This run uses the IHP SG13G2 PDK with a modified .lib file. The gates' delay, capacitance and power values were changed, so the results differ from those of the original IHP SG13G2. The other PDK files (.lef, .gds, wire RC) are unchanged.

**src/rtl/tone_gen_if.sv**
```systemverilog
// Period handshake bundle between a period source and the tone generator.
// Latency: n/a (wires only).
// Backpressure: period_ready low means the source holds its offer; offers made while it is low are ignored.
interface tone_gen_if #(
  parameter int DATA_WIDTH = 12
) ();
  logic [DATA_WIDTH-1:0] period_in;
  logic                  period_valid;
  logic                  period_ready;

  // Period source side.
  modport master (
    output period_in,
    output period_valid,
    input  period_ready
  );

  // Tone generator side.
  modport slave (
    input  period_in,
    input  period_valid,
    output period_ready
  );
endinterface

```
**src/rtl/tone_gen.sv**
```systemverilog
// Square-wave tone generator: P-sample cycles of +amp (P-(P>>1) samples) then -amp (P>>1 samples).
// Latency: enable sampled high on an edge gives the first +amp sample right after that edge; enable low gives 0 after the next edge.
// Backpressure: one pending period slot; period_ready drops while it is full and frees at the next cycle boundary.
// Optional macro TONE_GEN_CYCLE_CNT_EN adds a 16-bit wrapping cycle_cnt output.
module tone_gen #(
  parameter int DATA_WIDTH = 12
) (
  input  logic                         adc_clk,
  input  logic                         rst,
  input  logic                         enable,
  input  logic [DATA_WIDTH-2:0]        amp,
  tone_gen_if.slave                    per_if,
  output logic signed [DATA_WIDTH-1:0] data_out,
  output logic                         cycle_start,
`ifdef TONE_GEN_CYCLE_CNT_EN
  output logic [15:0]                  cycle_cnt,
`endif
  output logic                         period_err
);

  typedef enum logic [1:0] {
    IDLE = 2'd0,
    HIGH = 2'd1,
    LOW  = 2'd2
  } state_t;

  state_t                 state;
  state_t                 state_nxt;

  // Pending slot holds the next period until the following cycle boundary.
  logic                   pend_vld;
  logic [DATA_WIDTH-1:0]  pend_per;
  // Active period governs the cycle in progress and never changes mid-cycle.
  logic                   act_vld;
  logic [DATA_WIDTH-1:0]  act_per;
  // Amplitude captured at the start of each cycle.
  logic [DATA_WIDTH-2:0]  amp_q;

  // Sample index within the current cycle, 0 .. P-1.
  logic [DATA_WIDTH-1:0]  cnt;
  logic [DATA_WIDTH-1:0]  cnt_nxt;
  logic [DATA_WIDTH-1:0]  cnt_inc;
  logic [DATA_WIDTH-1:0]  hi_len;
  logic                   last_sample;
  logic                   have_period;

  logic signed [DATA_WIDTH-1:0] dout_nxt;
  logic signed [DATA_WIDTH-1:0] pos_now;
  logic signed [DATA_WIDTH-1:0] pos_hold;
  logic signed [DATA_WIDTH-1:0] neg_hold;
  logic                   start_nxt;
  logic                   begin_cycle;
  logic                   load_act;

  logic                   accept;
  logic                   per_ok;

  assign per_if.period_ready = ~pend_vld;
  assign accept              = per_if.period_valid & ~pend_vld;
  assign per_ok              = (per_if.period_in >= DATA_WIDTH'(2));

  assign have_period = pend_vld | act_vld;
  assign hi_len      = act_per - (act_per >> 1);
  assign cnt_inc     = cnt + DATA_WIDTH'(1);
  assign last_sample = (cnt == act_per - DATA_WIDTH'(1));

  assign pos_now  = $signed({1'b0, amp});
  assign pos_hold = $signed({1'b0, amp_q});
  assign neg_hold = $signed(DATA_WIDTH'(0) - {1'b0, amp_q});

  assign load_act = begin_cycle & pend_vld;

  // Next-state and next-sample decode; enable low overrides everything and parks in IDLE.
  always_comb begin
    state_nxt   = state;
    cnt_nxt     = cnt;
    dout_nxt    = data_out;
    start_nxt   = 1'b0;
    begin_cycle = 1'b0;

    case (state)
      IDLE: begin
        cnt_nxt     = '0;
        dout_nxt    = '0;
        begin_cycle = have_period;
      end
      HIGH, LOW: begin
        if (last_sample) begin
          begin_cycle = 1'b1;
        end else begin
          cnt_nxt = cnt_inc;
          if (cnt_inc < hi_len) begin
            state_nxt = HIGH;
            dout_nxt  = pos_hold;
          end else begin
            state_nxt = LOW;
            dout_nxt  = neg_hold;
          end
        end
      end
      default: begin
        state_nxt = IDLE;
        cnt_nxt   = '0;
        dout_nxt  = '0;
      end
    endcase

    // A new cycle always opens on a HIGH sample with the live amp input.
    if (begin_cycle) begin
      state_nxt = HIGH;
      cnt_nxt   = '0;
      dout_nxt  = pos_now;
      start_nxt = 1'b1;
    end

    if (!enable) begin
      state_nxt   = IDLE;
      cnt_nxt     = '0;
      dout_nxt    = '0;
      start_nxt   = 1'b0;
      begin_cycle = 1'b0;
    end
  end

  // State, phase counter and registered outputs.
  always_ff @(posedge adc_clk) begin
    if (rst) begin
      state       <= IDLE;
      cnt         <= '0;
      data_out    <= '0;
      cycle_start <= 1'b0;
    end else begin
      state       <= state_nxt;
      cnt         <= cnt_nxt;
      data_out    <= dout_nxt;
      cycle_start <= start_nxt;
    end
  end

  // Pending slot: filled by a valid offer, emptied when a cycle boundary consumes it; bad periods only flag an error.
  always_ff @(posedge adc_clk) begin
    if (rst) begin
      pend_vld   <= 1'b0;
      pend_per   <= '0;
      period_err <= 1'b0;
    end else begin
      if (load_act) begin
        pend_vld <= 1'b0;
      end else if (accept && per_ok) begin
        pend_vld <= 1'b1;
        pend_per <= per_if.period_in;
      end
      if (accept && !per_ok) begin
        period_err <= 1'b1;
      end
    end
  end

  // Active period and amplitude update only at a cycle boundary.
  always_ff @(posedge adc_clk) begin
    if (rst) begin
      act_vld <= 1'b0;
      act_per <= '0;
      amp_q   <= '0;
    end else if (begin_cycle) begin
      amp_q <= amp;
      if (pend_vld) begin
        act_vld <= 1'b1;
        act_per <= pend_per;
      end
    end
  end

`ifdef TONE_GEN_CYCLE_CNT_EN
  // Cycle counter advances on the same edge that raises cycle_start, wrapping naturally.
  always_ff @(posedge adc_clk) begin
    if (rst) begin
      cycle_cnt <= '0;
    end else if (start_nxt) begin
      cycle_cnt <= cycle_cnt + 16'd1;
    end
  end
`endif

endmodule

```
**src/flat_wrapper.sv**
```systemverilog
// flat-port wrapper written by rule: the top's interface ports become plain ports
module tone_gen_flat 
#(
  parameter int DATA_WIDTH = 12
)
  (adc_clk, rst, enable, amp, data_out, cycle_start, period_err, per_if_period_in, per_if_period_valid, per_if_period_ready);
  tone_gen_if #(.DATA_WIDTH(DATA_WIDTH)) per_if_i ();
  input  logic adc_clk;
  input  logic rst;
  input  logic enable;
  input  logic [DATA_WIDTH-2:0] amp;
  output logic signed [DATA_WIDTH-1:0] data_out;
  output logic cycle_start;
  output logic period_err;
  input wire logic [$bits(per_if_i.period_in)-1:0] per_if_period_in;
  input wire logic [$bits(per_if_i.period_valid)-1:0] per_if_period_valid;
  output wire logic [$bits(per_if_i.period_ready)-1:0] per_if_period_ready;
  assign per_if_i.period_in = per_if_period_in;
  assign per_if_i.period_valid = per_if_period_valid;
  assign per_if_period_ready = per_if_i.period_ready;
  tone_gen #(.DATA_WIDTH(DATA_WIDTH)) u_core (.adc_clk(adc_clk), .rst(rst), .enable(enable), .amp(amp), .per_if(per_if_i), .data_out(data_out), .cycle_start(cycle_start), .period_err(period_err));
endmodule
```
**config.mk**
```make
export PLATFORM = ihp-sg13g2
export DESIGN_NAME = tone_gen_flat
export DESIGN_NICKNAME = d
export VERILOG_FILES = /design/src/rtl/tone_gen_if.sv /design/src/rtl/tone_gen.sv /design/src/flat_wrapper.sv
export SDC_FILE = /design/constraint.sdc
export NUM_CORES = 1
export LEC_CHECK = 0
export ABC_AREA = 1
export BUFFER_PORTS_ARGS = -buffer_cell sg13g2_buf_2
export CORE_UTILIZATION = 50
export DETAILED_ROUTE_END_ITERATION = 6
export LIB_FILES = /design/modified/sg13g2_stdcell_typ_1p20V_25C.lib
export PLACE_DENSITY = 0.77
export SLEW_MARGIN = 20
export SYNTH_ARGS = -nofsm -noshare
export SYNTH_HDL_FRONTEND = slang
export SYNTH_SLANG_ARGS = --single-unit
```
**constraint.sdc**
```tcl
create_clock -name adc_clk -period 6.6 [get_ports adc_clk]
set_clock_uncertainty 0.1 [all_clocks]
set_input_delay 0.66 -clock adc_clk [delete_from_list [all_inputs] [get_ports adc_clk]]
set_output_delay 0.66 -clock adc_clk [all_outputs]
set_load 0.01 [all_outputs]
```
**ihp-sg13g2_excerpts/config.mk**
```make
# Some lines of ihp-sg13g2/config.mk
# The design's config.mk overrides what is set with ?=.
export DONT_USE_CELLS += \
sg13g2_lgcp_1 \
sg13g2_sighold \
sg13g2_slgcp_1 \
sg13g2_dfrbp_2
export IO_PLACER_V ?= Metal2
export IO_PLACER_H ?= Metal3
export MIN_ROUTING_LAYER    ?= Metal2
export MAX_ROUTING_LAYER    ?= Metal5
```
**ihp-sg13g2_excerpts/tech.lef**
```lef
# Some lines of ihp-sg13g2/lef/sg13g2_tech.lef
LAYER Metal2
  TYPE ROUTING ;
  DIRECTION VERTICAL ;
  PITCH 0.48 ;
  WIDTH 0.20 ;
END Metal2
LAYER Metal3
  TYPE ROUTING ;
  DIRECTION HORIZONTAL ;
  PITCH 0.42 ;
  WIDTH 0.20 ;
END Metal3
LAYER Metal4
  TYPE ROUTING ;
  DIRECTION VERTICAL ;
  PITCH 0.48 ;
  WIDTH 0.20 ;
END Metal4
LAYER Metal5
  TYPE ROUTING ;
  DIRECTION HORIZONTAL ;
  PITCH 0.42 ;
  WIDTH 0.20 ;
END Metal5
# Some lines of ihp-sg13g2/lef/sg13g2_stdcell.lef
SITE CoreSite
  CLASS CORE ;
  SIZE 0.48 BY 3.78 ;
END CoreSite
```
**ihp-sg13g2_excerpts/setRC.tcl**
```tcl
# Some lines of ihp-sg13g2/setRC.tcl
# Resistance in kohm and capacitance in pF, per um of wire. Final timing uses extracted values instead.
set_layer_rc -layer Metal2 -resistance 2.53519E-03 -capacitance 1.69121E-04
set_layer_rc -layer Metal3 -resistance 1.54329E-03 -capacitance 1.82832E-04
set_layer_rc -layer Metal4 -resistance 6.31424E-04 -capacitance 1.66454E-04
set_layer_rc -layer Metal5 -resistance 6.84051E-04 -capacitance 8.57431E-05
set_wire_rc -signal -resistance 2.07259E-03 -capacitance 1.73072E-04
set_wire_rc -clock -resistance 2.48603E-03 -capacitance 1.44812E-04
```
**ihp-sg13g2_excerpts/modified/cells.lib**
```liberty
/* Modified .lib (not the original IHP SG13G2 values) */
/* An excerpt, not the whole library; the values are the modified ones that the flow read. Cells:
   for some kinds of gate, the type with the most total area after synthesis of the first run. Some
   cells of the worst setup path after synthesis of the first run are included. Some of that path's
   arcs have their delay table, with only the index points near the path's slews and loads. The
   other tables are samples, cut to their first index points. Everything else is left out. */
/* /design/modified/sg13g2_stdcell_typ_1p20V_25C.lib (modified) */
library (sg13g2_stdcell_typ_1p20V_25C) {
  delay_model : table_lookup;
  capacitive_load_unit (1,pf);
  leakage_power_unit : "1pW";
  time_unit : "1ns";
  voltage_unit : "1V";
  nom_voltage : 1.2;
  power_lut_template (POWER_7x7ds1) {
    variable_1 : input_transition_time;
    variable_2 : total_output_net_capacitance;
  }
  lu_table_template (TIMING_DELAY_7x7ds1) {
    variable_1 : input_net_transition;
    variable_2 : total_output_net_capacitance;
  }
  power_lut_template (passive_POWER_7x1ds1) {
    variable_1 : input_transition_time;
  }
  cell (sg13g2_a21o_1) {
    area : 12.7008;
    cell_leakage_power : 182.04;
    pin (X) {
      direction : "output";
      function : "((A1*A2)+B1)";
      timing () {
        related_pin : "A1";
        timing_sense : positive_unate;
        timing_type : combinational;
        cell_rise (TIMING_DELAY_7x7ds1) {
          index_1 ("0.0186, 0.0966, 0.174");
          index_2 ("0.001, 0.0234");
          values ( \
            "0.0969224, 0.181752", \
            "0.139972, 0.224951", \
            "0.17048, 0.256807" \
          );
        }
      }
    }
    pin (A1) {
      direction : "input";
      capacitance : 0.00372308;
    }
    pin (A2) {
      direction : "input";
      capacitance : 0.00384606;
    }
    pin (B1) {
      direction : "input";
      capacitance : 0.00360533;
    }
  }
  cell (sg13g2_and3_1) {
    area : 12.7008;
    cell_leakage_power : 309.457;
    pin (X) {
      direction : "output";
      function : "(A*B*C)";
      timing () {
        related_pin : "A";
        timing_sense : positive_unate;
        timing_type : combinational;
        cell_rise (TIMING_DELAY_7x7ds1) {
          index_1 ("0.0186, 0.0966");
          index_2 ("0.001, 0.0234, 0.039");
          values ( \
            "0.104284, 0.191989, 0.242986", \
            "0.141172, 0.229469, 0.2808" \
          );
        }
      }
    }
    pin (A) {
      direction : "input";
      capacitance : 0.00375287;
    }
    pin (B) {
      direction : "input";
      capacitance : 0.00372133;
    }
    pin (C) {
      direction : "input";
      capacitance : 0.00373327;
    }
  }
  cell (sg13g2_buf_4) {
    area : 14.5152;
    cell_leakage_power : 823.144;
    pin (X) {
      direction : "output";
      function : "A";
      timing () {
        related_pin : "A";
        timing_sense : positive_unate;
        timing_type : combinational;
        cell_fall (TIMING_DELAY_7x7ds1) {
          index_1 ("0.0186, 0.0966");
          index_2 ("0.001, 0.0936, 0.156");
          values ( \
            "0.0786802, 0.159574, 0.204194", \
            "0.125805, 0.207969, 0.252787" \
          );
        }
      }
    }
    pin (A) {
      direction : "input";
      capacitance : 0.0044796;
    }
  }
  cell (sg13g2_dfrbpq_1) {
    area : 48.9888;
    cell_leakage_power : 694.302;
    pin (Q) {
      direction : "output";
      function : "IQ";
      timing () {
        related_pin : "CLK";
        timing_sense : non_unate;
        timing_type : rising_edge;
        cell_fall (TIMING_DELAY_7x7ds1) {
          index_1 ("0.0186, 0.0966, 0.174");
          index_2 ("0.001, 0.0234");
          values ( \
            "0.155828, 0.211209", \
            "0.193813, 0.249322", \
            "0.219349, 0.274828" \
          );
        }
      }
    }
    pin (CLK) {
      direction : "input";
      capacitance : 0.00384986;
      internal_power () {
        rise_power (passive_POWER_7x1ds1) {
          index_1 ("0.0186, 0.0966, 0.174");
          values ( \
            "0.0146922, 0.0141785, 0.0142136" \
          );
        }
      }
    }
    pin (D) {
      direction : "input";
      capacitance : 0.00197327;
    }
    pin (RESET_B) {
      direction : "input";
      capacitance : 0.00707046;
    }
    ff (IQ,IQN) {
      clear : "RESET_B'";
      clocked_on : "CLK";
      next_state : "D";
    }
  }
  cell (sg13g2_inv_1) {
    area : 5.4432;
    cell_leakage_power : 100.805;
    pin (Y) {
      direction : "output";
      function : "!(A)";
      internal_power () {
        related_pin : "A";
        rise_power (POWER_7x7ds1) {
          index_1 ("0.0186, 0.0966, 0.174");
          index_2 ("0.001, 0.0234");
          values ( \
            "0.00153355, 0.00197206", \
            "0.0015331, 0.00172796", \
            "0.00171841, 0.0016717" \
          );
        }
      }
    }
    pin (A) {
      direction : "input";
      capacitance : 0.00329757;
    }
  }
  cell (sg13g2_inv_2) {
    area : 7.2576;
    pin (Y) {
      direction : "output";
      function : "!(A)";
      timing () {
        related_pin : "A";
        timing_sense : negative_unate;
        timing_type : combinational;
        cell_rise (TIMING_DELAY_7x7ds1) {
          index_1 ("0.0186, 0.0966, 0.174, 0.3294");
          index_2 ("0.001, 0.0468, 0.078");
          values ( \
            "0.0184183, 0.0868312, 0.131375", \
            "0.0346734, 0.130517, 0.176848", \
            "0.0425663, 0.164908, 0.216799", \
            "0.0519885, 0.21845, 0.283823" \
          );
        }
      }
    }
    pin (A) {
      direction : "input";
      capacitance : 0.00652611;
    }
  }
  cell (sg13g2_nand2_1) {
    area : 7.2576;
    cell_leakage_power : 96.6823;
    pin (Y) {
      direction : "output";
      function : "!(A*B)";
      internal_power () {
        related_pin : "B";
        rise_power (POWER_7x7ds1) {
          index_1 ("0.0186, 0.0966, 0.174");
          index_2 ("0.001, 0.0234, 0.039");
          values ( \
            "0.00257032, 0.00276473, 0.00273221", \
            "0.00236931, 0.00258536, 0.0025922", \
            "0.0025226, 0.0025041, 0.00255299" \
          );
        }
      }
    }
    pin (A) {
      direction : "input";
      capacitance : 0.0040403;
    }
    pin (B) {
      direction : "input";
      capacitance : 0.00416937;
    }
  }
  cell (sg13g2_nand3_1) {
    area : 9.072;
    pin (Y) {
      direction : "output";
      function : "!(A*B*C)";
      timing () {
        related_pin : "B";
        timing_sense : negative_unate;
        timing_type : combinational;
        cell_rise (TIMING_DELAY_7x7ds1) {
          index_1 ("0.0966, 0.174, 0.3294");
          index_2 ("0.001, 0.0234");
          values ( \
            "0.0456376, 0.109138", \
            "0.0577042, 0.137124", \
            "0.0735228, 0.181061" \
          );
        }
      }
    }
    pin (A) {
      direction : "input";
      capacitance : 0.00403168;
    }
    pin (B) {
      direction : "input";
      capacitance : 0.00421329;
    }
    pin (C) {
      direction : "input";
      capacitance : 0.00417084;
    }
  }
  cell (sg13g2_nor2_1) {
    area : 7.2576;
    cell_leakage_power : 197.358;
    pin (Y) {
      direction : "output";
      function : "!(A+B)";
      timing () {
        related_pin : "A";
        timing_sense : negative_unate;
        timing_type : combinational;
        cell_rise (TIMING_DELAY_7x7ds1) {
          index_1 ("0.0186, 0.0966");
          index_2 ("0.001, 0.0234, 0.039");
          values ( \
            "0.0532738, 0.219605, 0.333624", \
            "0.0833255, 0.259131, 0.373534" \
          );
        }
      }
    }
    pin (A) {
      direction : "input";
      capacitance : 0.00410492;
    }
    pin (B) {
      direction : "input";
      capacitance : 0.00394073;
    }
  }
  cell (sg13g2_o21ai_1) {
    area : 9.072;
    cell_leakage_power : 143.103;
    pin (Y) {
      direction : "output";
      function : "!((A1+A2)*B1)";
      timing () {
        related_pin : "A1";
        timing_sense : negative_unate;
        timing_type : combinational;
        cell_rise (TIMING_DELAY_7x7ds1) {
          index_1 ("0.0186, 0.0966, 0.174");
          index_2 ("0.001, 0.0234");
          values ( \
            "0.0601573, 0.201264", \
            "0.0858135, 0.230429", \
            "0.102496, 0.255389" \
          );
        }
      }
    }
    pin (A1) {
      direction : "input";
      capacitance : 0.00330412;
    }
    pin (A2) {
      direction : "input";
      capacitance : 0.00327379;
    }
    pin (B1) {
      direction : "input";
      capacitance : 0.00314544;
    }
  }
  cell (sg13g2_tiehi) {
    area : 7.2576;
    cell_leakage_power : 78.3892;
    pin (L_HI) {
      direction : "output";
      function : "1";
    }
  }
  cell (sg13g2_xnor2_1) {
    area : 14.5152;
    cell_leakage_power : 467.441;
    pin (Y) {
      direction : "output";
      function : "!(A^B)";
      timing () {
        related_pin : "A";
        timing_sense : non_unate;
        timing_type : combinational;
        cell_rise (TIMING_DELAY_7x7ds1) {
          index_1 ("0.0186, 0.0966, 0.174");
          index_2 ("0.001, 0.0234, 0.039");
          values ( \
            "0.0641874, 0.21997, 0.326089", \
            "0.0966866, 0.257928, 0.364477", \
            "0.116876, 0.290713, 0.398183" \
          );
        }
      }
    }
    pin (A) {
      direction : "input";
      capacitance : 0.00567801;
    }
    pin (B) {
      direction : "input";
      capacitance : 0.00513919;
    }
  }
}
```
Results with the modified .lib:
[The excerpt's cells in the synthesized netlist of the first run]
Instances and area
  dfrbpq_1: count 65, area of all instances 3184.3 µm²
  nand2_1: count 191, area of all instances 1386.2 µm²
  nand3_1: count 86, area of all instances 780.2 µm²
  inv_1: count 127, area of all instances 691.3 µm²
  o21ai_1: count 30, area of all instances 272.2 µm²
  xnor2_1: count 10, area of all instances 145.2 µm²
  buf_4: count 8, area of all instances 116.1 µm²
  a21o_1: count 9, area of all instances 114.3 µm²
  inv_2: count 7, area of all instances 50.8 µm²
  nor2_1: count 3, area of all instances 21.8 µm²
  and3_1: count 1, area of all instances 12.7 µm²
  tiehi: count 1, area of all instances 7.3 µm²
  other types (12): count 58, area of all instances 567.9 µm²
  all cells: count 596, area of all instances 7350.1 µm²

[Slew, load and delay along the worst setup path after synthesis of the first run]
No wires, ideal clock.
Start of the path
  path kind: reg2reg
  launch clock arrival: 0.0000 ns
Arcs
  dfrbpq_1: arc CLK->Q, edge in and out rise->fall, input slew 0.0000 ns, fanout 3, load capacitance 0.0207 pF, arc delay 0.1954 ns
  inv_4: arc A->Y, edge in and out fall->rise, input slew 0.0716 ns, fanout 4, load capacitance 0.0173 pF, arc delay 0.0430 ns
  nand3_1: arc C->Y, edge in and out rise->fall, input slew 0.0354 ns, fanout 3, load capacitance 0.0112 pF, arc delay 0.1000 ns
  inv_1: arc A->Y, edge in and out fall->rise, input slew 0.0940 ns, fanout 1, load capacitance 0.0080 pF, arc delay 0.0681 ns
  nand2_2: arc A->Y, edge in and out rise->fall, input slew 0.0556 ns, fanout 3, load capacitance 0.0144 pF, arc delay 0.0560 ns
  inv_2: arc A->Y, edge in and out fall->rise, input slew 0.0481 ns, fanout 1, load capacitance 0.0080 pF, arc delay 0.0365 ns
  nand2_2: arc A->Y, edge in and out rise->fall, input slew 0.0300 ns, fanout 3, load capacitance 0.0144 pF, arc delay 0.0489 ns
  inv_2: arc A->Y, edge in and out fall->rise, input slew 0.0479 ns, fanout 2, load capacitance 0.0082 pF, arc delay 0.0369 ns
  nand3_1: arc A->Y, edge in and out rise->fall, input slew 0.0304 ns, fanout 3, load capacitance 0.0144 pF, arc delay 0.1042 ns
  inv_2: arc A->Y, edge in and out fall->rise, input slew 0.1150 ns, fanout 2, load capacitance 0.0082 pF, arc delay 0.0526 ns
  nand3_1: arc A->Y, edge in and out rise->fall, input slew 0.0423 ns, fanout 6, load capacitance 0.0222 pF, arc delay 0.1471 ns
  nand3_1: arc B->Y, edge in and out fall->rise, input slew 0.1623 ns, fanout 1, load capacitance 0.0043 pF, arc delay 0.0674 ns
  nand2_1: arc B->Y, edge in and out rise->fall, input slew 0.0496 ns, fanout 1, load capacitance 0.0041 pF, arc delay 0.0469 ns
  nor2_1: arc A->Y, edge in and out fall->rise, input slew 0.0311 ns, fanout 1, load capacitance 0.0043 pF, arc delay 0.0831 ns
  nand3_1: arc C->Y, edge in and out rise->fall, input slew 0.0714 ns, fanout 1, load capacitance 0.0043 pF, arc delay 0.0760 ns
  buf_4: arc A->X, edge in and out fall->fall, input slew 0.0539 ns, fanout 5, load capacitance 0.0220 pF, arc delay 0.1185 ns
  nand2_2: arc A->Y, edge in and out fall->rise, input slew 0.0413 ns, fanout 3, load capacitance 0.0113 pF, arc delay 0.0339 ns
  nand4_1: arc A->Y, edge in and out rise->fall, input slew 0.0349 ns, fanout 3, load capacitance 0.0198 pF, arc delay 0.1711 ns
  inv_4: arc A->Y, edge in and out fall->rise, input slew 0.1975 ns, fanout 6, load capacitance 0.0290 pF, arc delay 0.0805 ns
  nand2_2: arc A->Y, edge in and out rise->fall, input slew 0.0671 ns, fanout 5, load capacitance 0.0202 pF, arc delay 0.0707 ns
  buf_4: arc A->X, edge in and out fall->fall, input slew 0.0621 ns, fanout 10, load capacitance 0.0399 pF, arc delay 0.1392 ns
  nand2_1: arc A->Y, edge in and out fall->rise, input slew 0.0576 ns, fanout 1, load capacitance 0.0041 pF, arc delay 0.0348 ns
  nand3_1: arc A->Y, edge in and out rise->fall, input slew 0.0318 ns, fanout 1, load capacitance 0.0032 pF, arc delay 0.0497 ns
  inv_1: arc A->Y, edge in and out fall->rise, input slew 0.0443 ns, fanout 1, load capacitance 0.0020 pF, arc delay 0.0309 ns
End of the path
  data arrival time: 1.8914 ns
  required time: 6.3824 ns
  setup slack: 4.4910 ns

Results with the modified .lib:
==> results.py, run 1 <==
metrics = {
    "worst_setup_path": {
        "rr_worst_depth": 23,
        "r2r-start": "u_core.act_per[0]",
        "crit_required_ns": 6.86,
        "cp-start-kind": "flop",
        "crit_arrival_ns": 3.00,
        "reg2reg_slack_ns": 3.86,
        "endpoint_kind": "flop",
        "r2r_end": "u_core.data_out[2]",
        "path_max_fanout": 8,
        "path_class": "flop to flop",
    },
    "hold_path": {
        "hp-start": "u_core.amp_q[8]",
        "holdPathEnd": "u_core.amp_q[8]",
        "min_path_type": "flop to flop",
        "min_path_cells": 2,
    },
    "run_status": {
        "status": "finished with violations",
        "violations": "fanout limit",
    },
    "placed_design": {
        "port_buffers": 41,
        "routabilityCongestion": 0.499,
        "place_hpwl_um": 10100,
    },
    "clocking": {
        "cts_setup_buffers": 0,
        "cts_num_sinks": 65,
        "clock_latency_ns": 0.48,
        "tritoncts": "built",
        "numCtsBuffers": 17,
        "cts_htree_levels": 4,
        "holdBufCountCts": 0,
        "cts-root-buf": "buf_4",
        "cts_max_path_buffers": 2,
        "clk_pin_slew_ns": 0.05,
        "post_cts_resized": 0,
    },
    "floorplan": {
        "die_h_um": 156,
        "tapCellCount": 0,
        "top_level_ports": 42,
        "die-area_sq_um": 24400,
        "die_w_um": 156,
        "core-area_sq_um": 14200,
        "start_util_pct": 51.9,
        "rows": 31,
    },
    "synth": {
        "synth_top_area_share_pct": 43.3,
        "synthFlopType": "dfrbpq_1",
        "ys_top_cells_by_area": "dfrbpq_1 43%, nand2_1 19%, nand3_1 11%",
        "synth_most_common_cell": "nand2_1",
        "ys_warn_count": 1,
        "yosysTopAreaCell": "dfrbpq_1",
        "synth-seq-cells": 65,
        "yosys-top-cells-count": "191 x nand2_1, 127 x inv_1, 86 x nand3_1",
        "synth_cells": 596,
        "ys_seq_area_share_pct": 43.3,
        "synth_cell_types": 24,
        "syn_area_sq_um": 7350,
        "syn_area_per_cell_sq_um": 12.3,
    },
    "global_routing": {
        "grt_max_degree": 17,
        "track_usage_pct": 7.65,
        "antenna_found_initial": 0,
        "grt_pass1_wl_um": 21700,
        "gr-total-overflow": 0,
        "first_global_vias": 3794,
    },
    "route": {
        "dr.pass1.iters": 4,
        "via_per_inst": 5.08,
        "wl_per_cell_um": 17.4,
        "vias": 3741,
        "first_iter_violations": 253,
        "ant_nets": 0,
        "wirelength_um": 12800,
        "drcViolationCount": 0,
    },
    "final_layout": {
        "antenna_cells": 0,
        "layout.nets": 750,
        "final_util_pct": 61.7,
        "fillers": 780,
        "synthToLayoutAreaGrowth_pct": 19.0,
        "drive_above_1_share_pct": 11.8,
    },
    "timing": {
        "fin_crit_ns": 2.74,
        "report.final.setup_viol": 0,
        "tns_ns": 0,
        "whs_ns": 0.218,
        "fmax_mhz": 364,
        "worst_pin_slew_ns": 0.314,
        "rsz0062_at_grt": "no",
        "hold_violations": 0,
        "drv_fanout": 1,
        "max_slew_margin_pct": 87.5,
        "slew_violations": 0,
        "fin_crit_sh_pct": 41.6,
    },
    "pwr": {
        "clkPwrFrac_pct": 33.6,
        "power_frac_seq_pct": 55.7,
        "combPwrFrac_pct": 10.7,
        "p_int_mw": 1.09,
        "powerDensity_nw_per_um2": 154,
        "peakVddDrop_uv": 2330,
        "power.switching_mw": 0.250,
        "swShare_pct": 18.6,
        "leakage_nw": 538,
    },
    "job": {
        "drv_cap": 0,
    },
}
==> cells in the final DEF (no fill, tap or decap), types with 5 or more instances in the layout <==
cell,n
buf_2,41
tiehi,65
dfrbpq_1,65
nand2b_1,14
o21ai_1,30
nand2_2,5
nand3_1,86
buf_8,16
a21oi_1,9
nand4_1,10
a21o_1,9
buf_4,16
nand2_1,191
xnor2_1,10
buf_1,21
inv_2,7
inv_1,127
==> sequential cells by signal, summed over array words and instances, names as in the netlist <==
register	cells
u_core.pend_per	12
u_core.cnt	12
u_core.period_err	1
u_core.act_per	12
u_core.state	2
u_core.amp_q	11
u_core.cycle_start	1
u_core.act_vld	1
u_core.pend_vld	1
u_core.data_out	12
==> cell type report <==
class | count | area [sq um] | area share (%)
Timing Repair Buffer | 62 | 524 | 5.99
Tie cell | 65 | 472 | 5.39
Multi-Input combinational cell | 376 | 3200 | 36.5
Sequential cell | 65 | 3180 | 36.4
Inverter | 136 | 764 | 8.73
Clock buffer | 32 | 610 | 6.97
==> per-layer routing <==
layer   global-route usage (%)  share of wire, %  routed length [um]  vias to the layer above
Metal1                       -                 -                   -                     2073
Metal2                    20.0                55                7020                     1553
Metal3                    11.2                40                5110                      115
Metal4                   0.336               5.6                 714                        0
Metal5                       0                 0                   0                        -
==> logic make-up (layout without fill, tap and decap cells) <==
family	Yosys count	in the layout	synth area share, %
AND/OR/NAND/NOR	317	317	34.9
buffers and inverters	154	230	13.1
flip-flops	65	65	43.3
AO/OA/AOI/OAI	48	48	6.37
XOR/XNOR	11	11	2.17
other	1	65	0.0987
==> power by group through the flow <==
stage	sequential [mW]	clock (mW)	combinational, mW
floorplan	0.757	0	0.115
global placement	0.758	0	0.138
detailed placement	0.759	0	0.142
CTS	0.748	0.460	0.143
global route	0.749	0.481	0.161
finish	0.749	0.452	0.144
==> stage by stage <==
| step | area [sq um] | power, mW | cells | setup WS, ns |
|---|---|---|---|---|
| floorplan | 7810 | 0.871 | 660 | 4.49 |
| global placement | 8140 | 0.897 | 704 | 4.04 |
| detailed placement | 8140 | 0.901 | 704 | 3.90 |
| CTS | 8750 | 1.35 | 736 | 3.87 |
| global route | 8750 | 1.39 | 736 | 3.55 |
| finish | 8750 | 1.34 | 736 | 3.86 |
==> how the worst max path moves through the flow <==
| stage | to | cells past startpoint | from | slack, ns |
|---|---|---|---|---|
| floorplan | u_core.act_per[3] | 23 | u_core.act_per[2] | 4.49 |
| global route | u_core.data_out[3] | 23 | u_core.act_per[0] | 3.55 |
| finish | u_core.data_out[2] | 23 | u_core.act_per[0] | 3.86 |
| CTS | u_core.data_out[9] | 23 | u_core.act_per[0] | 3.87 |
| global placement | u_core.act_per[6] | 22 | u_core.act_per[0] | 4.04 |
| detailed placement | u_core.data_out[9] | 23 | u_core.act_per[0] | 3.90 |
==> worst max-delay path, cell delays in order, from the launching register on <==
cell	delay (ns)
dfrbpq_1	0.23
inv_2	0.07
nand3_1	0.13
inv_1	0.08
nand2_2	0.06
inv_2	0.04
nand2_2	0.05
inv_2	0.04
nand3_1	0.11
inv_2	0.06
nand3_1	0.18
nand2_1	0.08
nand2_1	0.06
nand3_1	0.04
o21ai_1	0.05
nand3_1	0.07
buf_1	0.26
nand3_1	0.10
inv_1	0.11
nand2_1	0.18
inv_2	0.08
buf_1	0.28
nand3_1	0.13
nand2_1	0.04
Note: power is estimated with default switching activity, not from simulation.
==> inputs of run 2 (changes only) <==
ABC_AREA = 0   (was 1)
clock period = 2.55 ns   (was 6.6 ns; I/O delays follow)
Results with the modified .lib:
==> run 2 against run 1 <==
Compared with the run above: the run ends with fanout limit, setup timing unresolved; die area grew 7.0%; wire length grew 40%; largest cell class unchanged; sequential power grew to 2.6 times the previous value; cell count grew 9.8%; synthesized cell count shrank 13%; first-iteration DRC count grew 54%; critical path type unchanged; worst setup slack lost 4.1 ns; sequential share of layout area shrank 7.9 points; critical path depth shrank 8; total power grew to 2.6 times the previous value; non-clock buffer count grew 171.
==> results.py, run 2 <==
metrics = {
    "placed_design": {
        "routabilityCongestion": 0.481,
        "place_hpwl_um": 12200,
        "dp_cells": 725,
        "placed_area_sq_um": 9590,
        "port_buffers": 41,
    },
    "worst_setup_path": {
        "crit_required_ns": 2.82,
        "cp_slowest_cell": "or3_1",
        "path_class": "flop to flop",
        "crit_path_cell_trace": "buf_8, buf_8, nor3_2, nand3_1, or3_1, mux2_1, a22oi_1, nor3_2, buf_2, nand2b_2, nand4_1, buf_4, buf_16, mux2_1, and2_1",
        "critPathMaxStageDelay_ns": 0.30,
        "crit_arrival_ns": 3.09,
        "cp-startpoint": "u_core.act_per[1]",
        "crit_family": "simple AND/OR/NAND/NOR gates",
        "path_max_fanout": 8,
        "cp_num_buf_inv": 5,
        "r2r-start": "u_core.act_per[1]",
        "cp-start-kind": "flop",
        "endpoint_kind": "flop",
    },
    "route": {
        "first_iter_violations": 390,
        "dr.pass1.iters": 5,
        "vias": 4627,
        "wirelength_um": 17900,
        "wl_metal3_um": 6710,
        "wl_metal2_um": 9830,
        "dr_wl_metal4_um": 1390,
        "wl_per_cell_um": 22.2,
        "via_per_inst": 5.73,
        "drcViolationCount": 0,
        "ant_nets": 0,
    },
    "timing": {
        "fin_crit_sh_pct": 111,
        "hold_violations": 0,
        "fmax_mhz": 354,
        "rsz0062_at_grt": "yes",
        "report.final.setup_viol": 38,
        "max_slew_margin_pct": 87.5,
        "fin_ws_ns": -0.271,
        "drv_fanout": 1,
        "worst_pin_slew_ns": 0.313,
        "fin_crit_ns": 2.82,
        "slew_violations": 0,
    },
    "synth": {
        "syn_area_per_cell_sq_um": 15.4,
        "ys_seq_area_share_pct": 39.7,
        "yosysTopAreaCell": "dfrbpq_1",
        "synth_cells": 521,
        "synth-seq-cells": 65,
        "synth_cell_types": 36,
        "yosys-top-cells-count": "65 x dfrbpq_1, 45 x nor2_1, 42 x and2_1",
        "synthFlopType": "dfrbpq_1",
        "ys_top_cells_by_area": "dfrbpq_1 40%, mux2_1 6.6%, and2_1 4.8%",
        "syn_area_sq_um": 8010,
        "synth_most_common_cell": "dfrbpq_1",
        "synth_top_area_share_pct": 39.7,
        "ys_warn_count": 1,
    },
    "clocking": {
        "clock_latency_ns": 0.49,
        "cts-root-buf": "buf_4",
        "numCtsBuffers": 17,
        "cts_htree_levels": 4,
        "clk_pin_slew_ns": 0.05,
        "cts_num_sinks": 65,
        "cts_max_path_buffers": 2,
        "tritoncts": "built",
    },
    "final_layout": {
        "layout.nets": 822,
        "antenna_cells": 0,
        "final_util_pct": 71.1,
        "fillers": 682,
        "synthToLayoutAreaGrowth_pct": 39.8,
        "drive_above_1_share_pct": 22.8,
        "final_cell_mix": "112 x buf_1, 77 x buf_2, 65 x tiehi, 60 x dfrbpq_1, 39 x and2_1",
        "final_area_sq_um": 11200,
        "layout_commonest_cell": "buf_1",
        "layout.cells.non_filler": 808,
    },
    "pwr": {
        "leakage_nw": 610,
        "finalPower_mw": 3.44,
        "peakVddDrop_uv": 6160,
        "powerDensity_nw_per_um2": 307,
    },
    "floorplan": {
        "die_w_um": 162,
        "core-area_sq_um": 15700,
        "start_util_pct": 50.9,
        "die_h_um": 162,
        "top_level_ports": 42,
        "rows": 33,
        "die-area_sq_um": 26100,
        "tapCellCount": 0,
    },
    "run_status": {
        "violations": "fanout limit, setup timing",
        "status": "finished with violations",
    },
    "hold_path": {
        "hp-start": "per_if_period_in[0]",
        "min_path_type": "input port to flop",
    },
    "global_routing": {
        "gr-total-overflow": 0,
        "track_usage_pct": 9.19,
        "grt_max_degree": 17,
        "first_global_vias": 4581,
        "antenna_found_initial": 0,
        "grt_pass1_wl_um": 27900,
    },
    "job": {
        "drv_cap": 0,
    },
}
## run 2: kinds of logic (layout without fill, tap and decap cells)
| logic type | after synthesis | in the layout | synth area share [%] |
|---|---|---|---|
| AOI/OAI and AO/OA | 104 | 104 | 14.3 |
| and+or+nand+nor | 223 | 223 | 25.3 |
| other | 1 | 65 | 0.0906 |
| muxes | 29 | 29 | 6.57 |
| DFF | 65 | 65 | 39.7 |
| xor gates and xnor gates | 36 | 36 | 6.52 |
| buffers and inverters | 63 | 286 | 7.41 |
## run 2: layer usage
metal	share of wire [%]	vias to the layer above	GRT usage, %
Metal5	0.050	-	0
Metal4	7.7	2	0.625
Metal3	37	218	12.6
Metal2	55	2048	25.1
Metal1	-	2359	-
## run 2: power by group
| group | total [mW] | switching [mW] | internal, mW |
|---|---|---|---|
| registers | 1.92 | 0.0219 | 1.89 |
| clock network | 1.18 | 0.391 | 0.784 |
| logic | 0.346 | 0.163 | 0.183 |
| total | 3.44 | 0.576 | 2.86 |
## run 2: layout make-up
class                           instances  area [sq um]  area share [%]
Clock buffer                           32           610            5.44
Timing Repair Buffer                  233          2410            21.5
Inverter                               21           116            1.04
Sequential cell                        65          3190            28.5
Multi-Input combinational cell        392          4400            39.3
Tie cell                               65           472            4.21
## run 2: timing repair
item,4_1_cts,5_1_grt
hold buffers,17,1
endpoints found under the setup margin,51,52
setup buffers,17,21
resized for setup,29,54
endpoints found under the hold margin,27,1
gates cloned,0,0
pin swaps,20,76
## run 2: worst min-delay path, delay by kind of cell
family / cells / cell delay [ns]
simple gates: 1 / 0.10
buf+inv: 1 / 0.07
mux: 1 / 0.17
## run 2: through the flow
step / setup TNS [ns] / setup slack (ns) / hold WS [ns]
2_1_floorplan: -0.00274 / -0.00274 / 0.196
3_3_place_gp: -9.07 / -0.253 / 0.205
3_5_place_dp: -11.33 / -0.308 / 0.213
4_1_cts: -4.14 / -0.171 / 0.0122
5_1_grt: -16.91 / -0.454 / -0.00528
6_report: -7.50 / -0.271 / 0.0285
## run 2: worst paths after layout
path,to,slack [ns],depth (start not counted)
min,u_core.pend_per[0],0.03,3
max reg2reg,u_core.act_per[9],-0.27,15
min reg2reg,u_core.pend_per[6],0.23,2
max,u_core.act_per[9],-0.27,15
==> inputs of run 3 (changes only) <==
PLACE_DENSITY = 0.79   (was 0.77)
Results with the modified .lib:
==> run 3 against run 2 <==
Compared with the run above: the run still ends with fanout limit, setup timing unresolved; first-iteration DRC count rose by 20%; sequential share of layout area rose by 1.6 points; sequential power barely moved; final area fell by 5.3%; non-clock buffer count fell by 38; via count fell by 3.2%; sequential cell count did not move; total power fell by 0.54%; global-route usage fell by 0.45 points; core utilization fell by 3.8 points; critical path type unchanged; largest power group unchanged.
==> results.py, run 3 (same netlist as run 2, synthesis figures left out) <==
metrics = {
    "final_layout": {
        "drive_above_1_share_pct": 19.5,
        "layout.nets": 784,
        "fillers": 740,
        "synthToLayoutAreaGrowth_pct": 32.4,
        "layout_commonest_cell": "buf_1",
        "final_cell_mix": "97 x buf_1, 68 x buf_2, 65 x tiehi, 59 x dfrbpq_1, 43 x nor2_1",
        "final_area_sq_um": 10600,
        "layout.cells.non_filler": 770,
        "antenna_cells": 0,
    },
    "placed_design": {
        "placed_area_sq_um": 9310,
        "dp_cells": 696,
        "port_buffers": 41,
        "routabilityCongestion": 0.489,
        "place_hpwl_um": 11900,
    },
    "pwr": {
        "powerDensity_nw_per_um2": 322,
        "leakage_nw": 618,
        "peakVddDrop_uv": 5090,
    },
    "route": {
        "wl_metal2_um": 9180,
        "ant_nets": 0,
        "drcViolationCount": 0,
        "vias": 4478,
        "wl_per_cell_um": 21.4,
        "via_per_inst": 5.82,
        "dr_wl_metal4_um": 959,
        "first_iter_violations": 469,
        "highest_layer": "Metal5",
        "wl_metal3_um": 6300,
        "dr.pass1.iters": 5,
        "wirelength_um": 16400,
    },
    "run_status": {
        "status": "finished with violations",
        "violations": "fanout limit, setup timing",
    },
    "hold_path": {
        "hp-start": "per_if_period_in[10]",
        "min_path_type": "input port to flop",
    },
    "worst_setup_path": {
        "cp_slowest_cell": "dfrbpq_1",
        "crit_required_ns": 2.80,
        "cp-start-kind": "flop",
        "endpoint_kind": "flop",
        "crit_path_cell_trace": "buf_2, and2_1, a22oi_1, o21ai_1, a21o_1, nand4_1, o21ai_1, buf_2, nand3_1, buf_4, a221oi_1, xor2_1, a21o_1",
        "path_max_fanout": 7,
        "crit_arrival_ns": 3.00,
        "r2r-start": "u_core.act_per[4]",
        "critPathMaxStageDelay_ns": 0.29,
        "path_class": "flop to flop",
        "cp-startpoint": "u_core.act_per[4]",
    },
    "clocking": {
        "cts_max_path_buffers": 2,
        "cts_num_sinks": 65,
        "numCtsBuffers": 17,
        "clk_pin_slew_ns": 0.05,
        "cts-root-buf": "buf_4",
        "tritoncts": "built",
        "cts_htree_levels": 4,
        "clock_latency_ns": 0.47,
    },
    "floorplan": {
        "core-area_sq_um": 15700,
        "die_w_um": 162,
        "rows": 33,
        "start_util_pct": 50.9,
        "tapCellCount": 0,
        "die_h_um": 162,
        "top_level_ports": 42,
        "die-area_sq_um": 26100,
    },
    "timing": {
        "worst_pin_slew_ns": 0.347,
        "slew_violations": 0,
        "rsz0062_at_grt": "yes",
        "fmax_mhz": 363,
        "fin_crit_ns": 2.75,
        "max_slew_margin_pct": 86.2,
        "whs_ns": 0.0540,
        "fin_crit_sh_pct": 108,
        "hold_violations": 0,
        "fin_ws_ns": -0.203,
        "drv_fanout": 1,
        "report.final.setup_viol": 50,
    },
    "global_routing": {
        "grt_max_degree": 17,
        "gr-total-overflow": 0,
        "antenna_found_initial": 0,
        "track_usage_pct": 8.74,
        "grt_pass1_wl_um": 27100,
        "first_global_vias": 4399,
    },
    "job": {
        "drv_cap": 0,
    },
}
[run 3: changes by cell type in the layout (fill, tap and decap cells not counted), moves of 2 or more]
cell / delta
buf_1: -15
buf_2: -9
nor2_1: +8
nor2_2: -8
buf_8: -7
dlygate4sd3_1: -3
nor4_1: +3
nor4_2: -3
and2_1: +2
and2_2: -2
buf_16: -2
buf_4: -2
[run 3: final cells by class]
class	count	area, sq um	area share (%)
Timing Repair Buffer	195	1880	17.8
Clock buffer	32	610	5.75
Inverter	21	116	1.09
Multi-Input combinational cell	392	4330	40.8
Sequential cell	65	3200	30.1
Tie cell	65	472	4.45
[run 3: final timing paths]
path         slack [ns]  cells after the start                  end
min                0.05                      3  u_core.pend_per[10]
max               -0.20                     13   u_core.data_out[2]
min reg2reg        0.23                      2   u_core.pend_per[7]
max reg2reg       -0.20                     13   u_core.data_out[2]
[run 3: repair_timing]
action,in CTS,in global routing
setup buffers,22,9
endpoints found under the setup margin,51,52
hold buffers,15,0
resized for setup,31,17
hold endpoints to repair,23,0
pin swaps,33,16
[run 3: worst max-delay path: cells and delay by family, from the launching register on]
family	cells	cell delay, ns
AOI/OAI and AO/OA	6	1.11
xor gates and xnor gates	1	0.20
buffers and inverters	3	0.55
DFF	1	0.29
and+or+nand+nor	3	0.40
[run 3: per-layer routing]
layer | vias to the layer above | GRT usage, %
Metal4 | 4 | 0.295
Metal1 | 2269 | -
Metal2 | 2000 | 24.1
Metal5 | - | 0
Metal3 | 205 | 12.0
[run 3: report_power, final]
part	switching, mW	internal, mW	total, mW
Clock	0.389	0.781	1.17
Sequential	0.0213	1.89	1.92
Combinational	0.155	0.177	0.332
Total	0.565	2.85	3.42
[run 3: stage by stage]
| step | TNS [ns] | worst slack [ns] | utilization, % | power, mW |
|---|---|---|---|---|
| after floorplan | -0.00274 | -0.00274 | - | 2.16 |
| final | -5.77 | -0.203 | 67.4 | 3.42 |
| after global routing | -14.87 | -0.374 | 67.4 | 3.51 |
| after detailed placement | -6.77 | -0.185 | 59.1 | 2.23 |
| after global placement | -3.58 | -0.115 | 59.1 | 2.22 |
| after CTS | -2.70 | -0.141 | 66.6 | 3.42 |
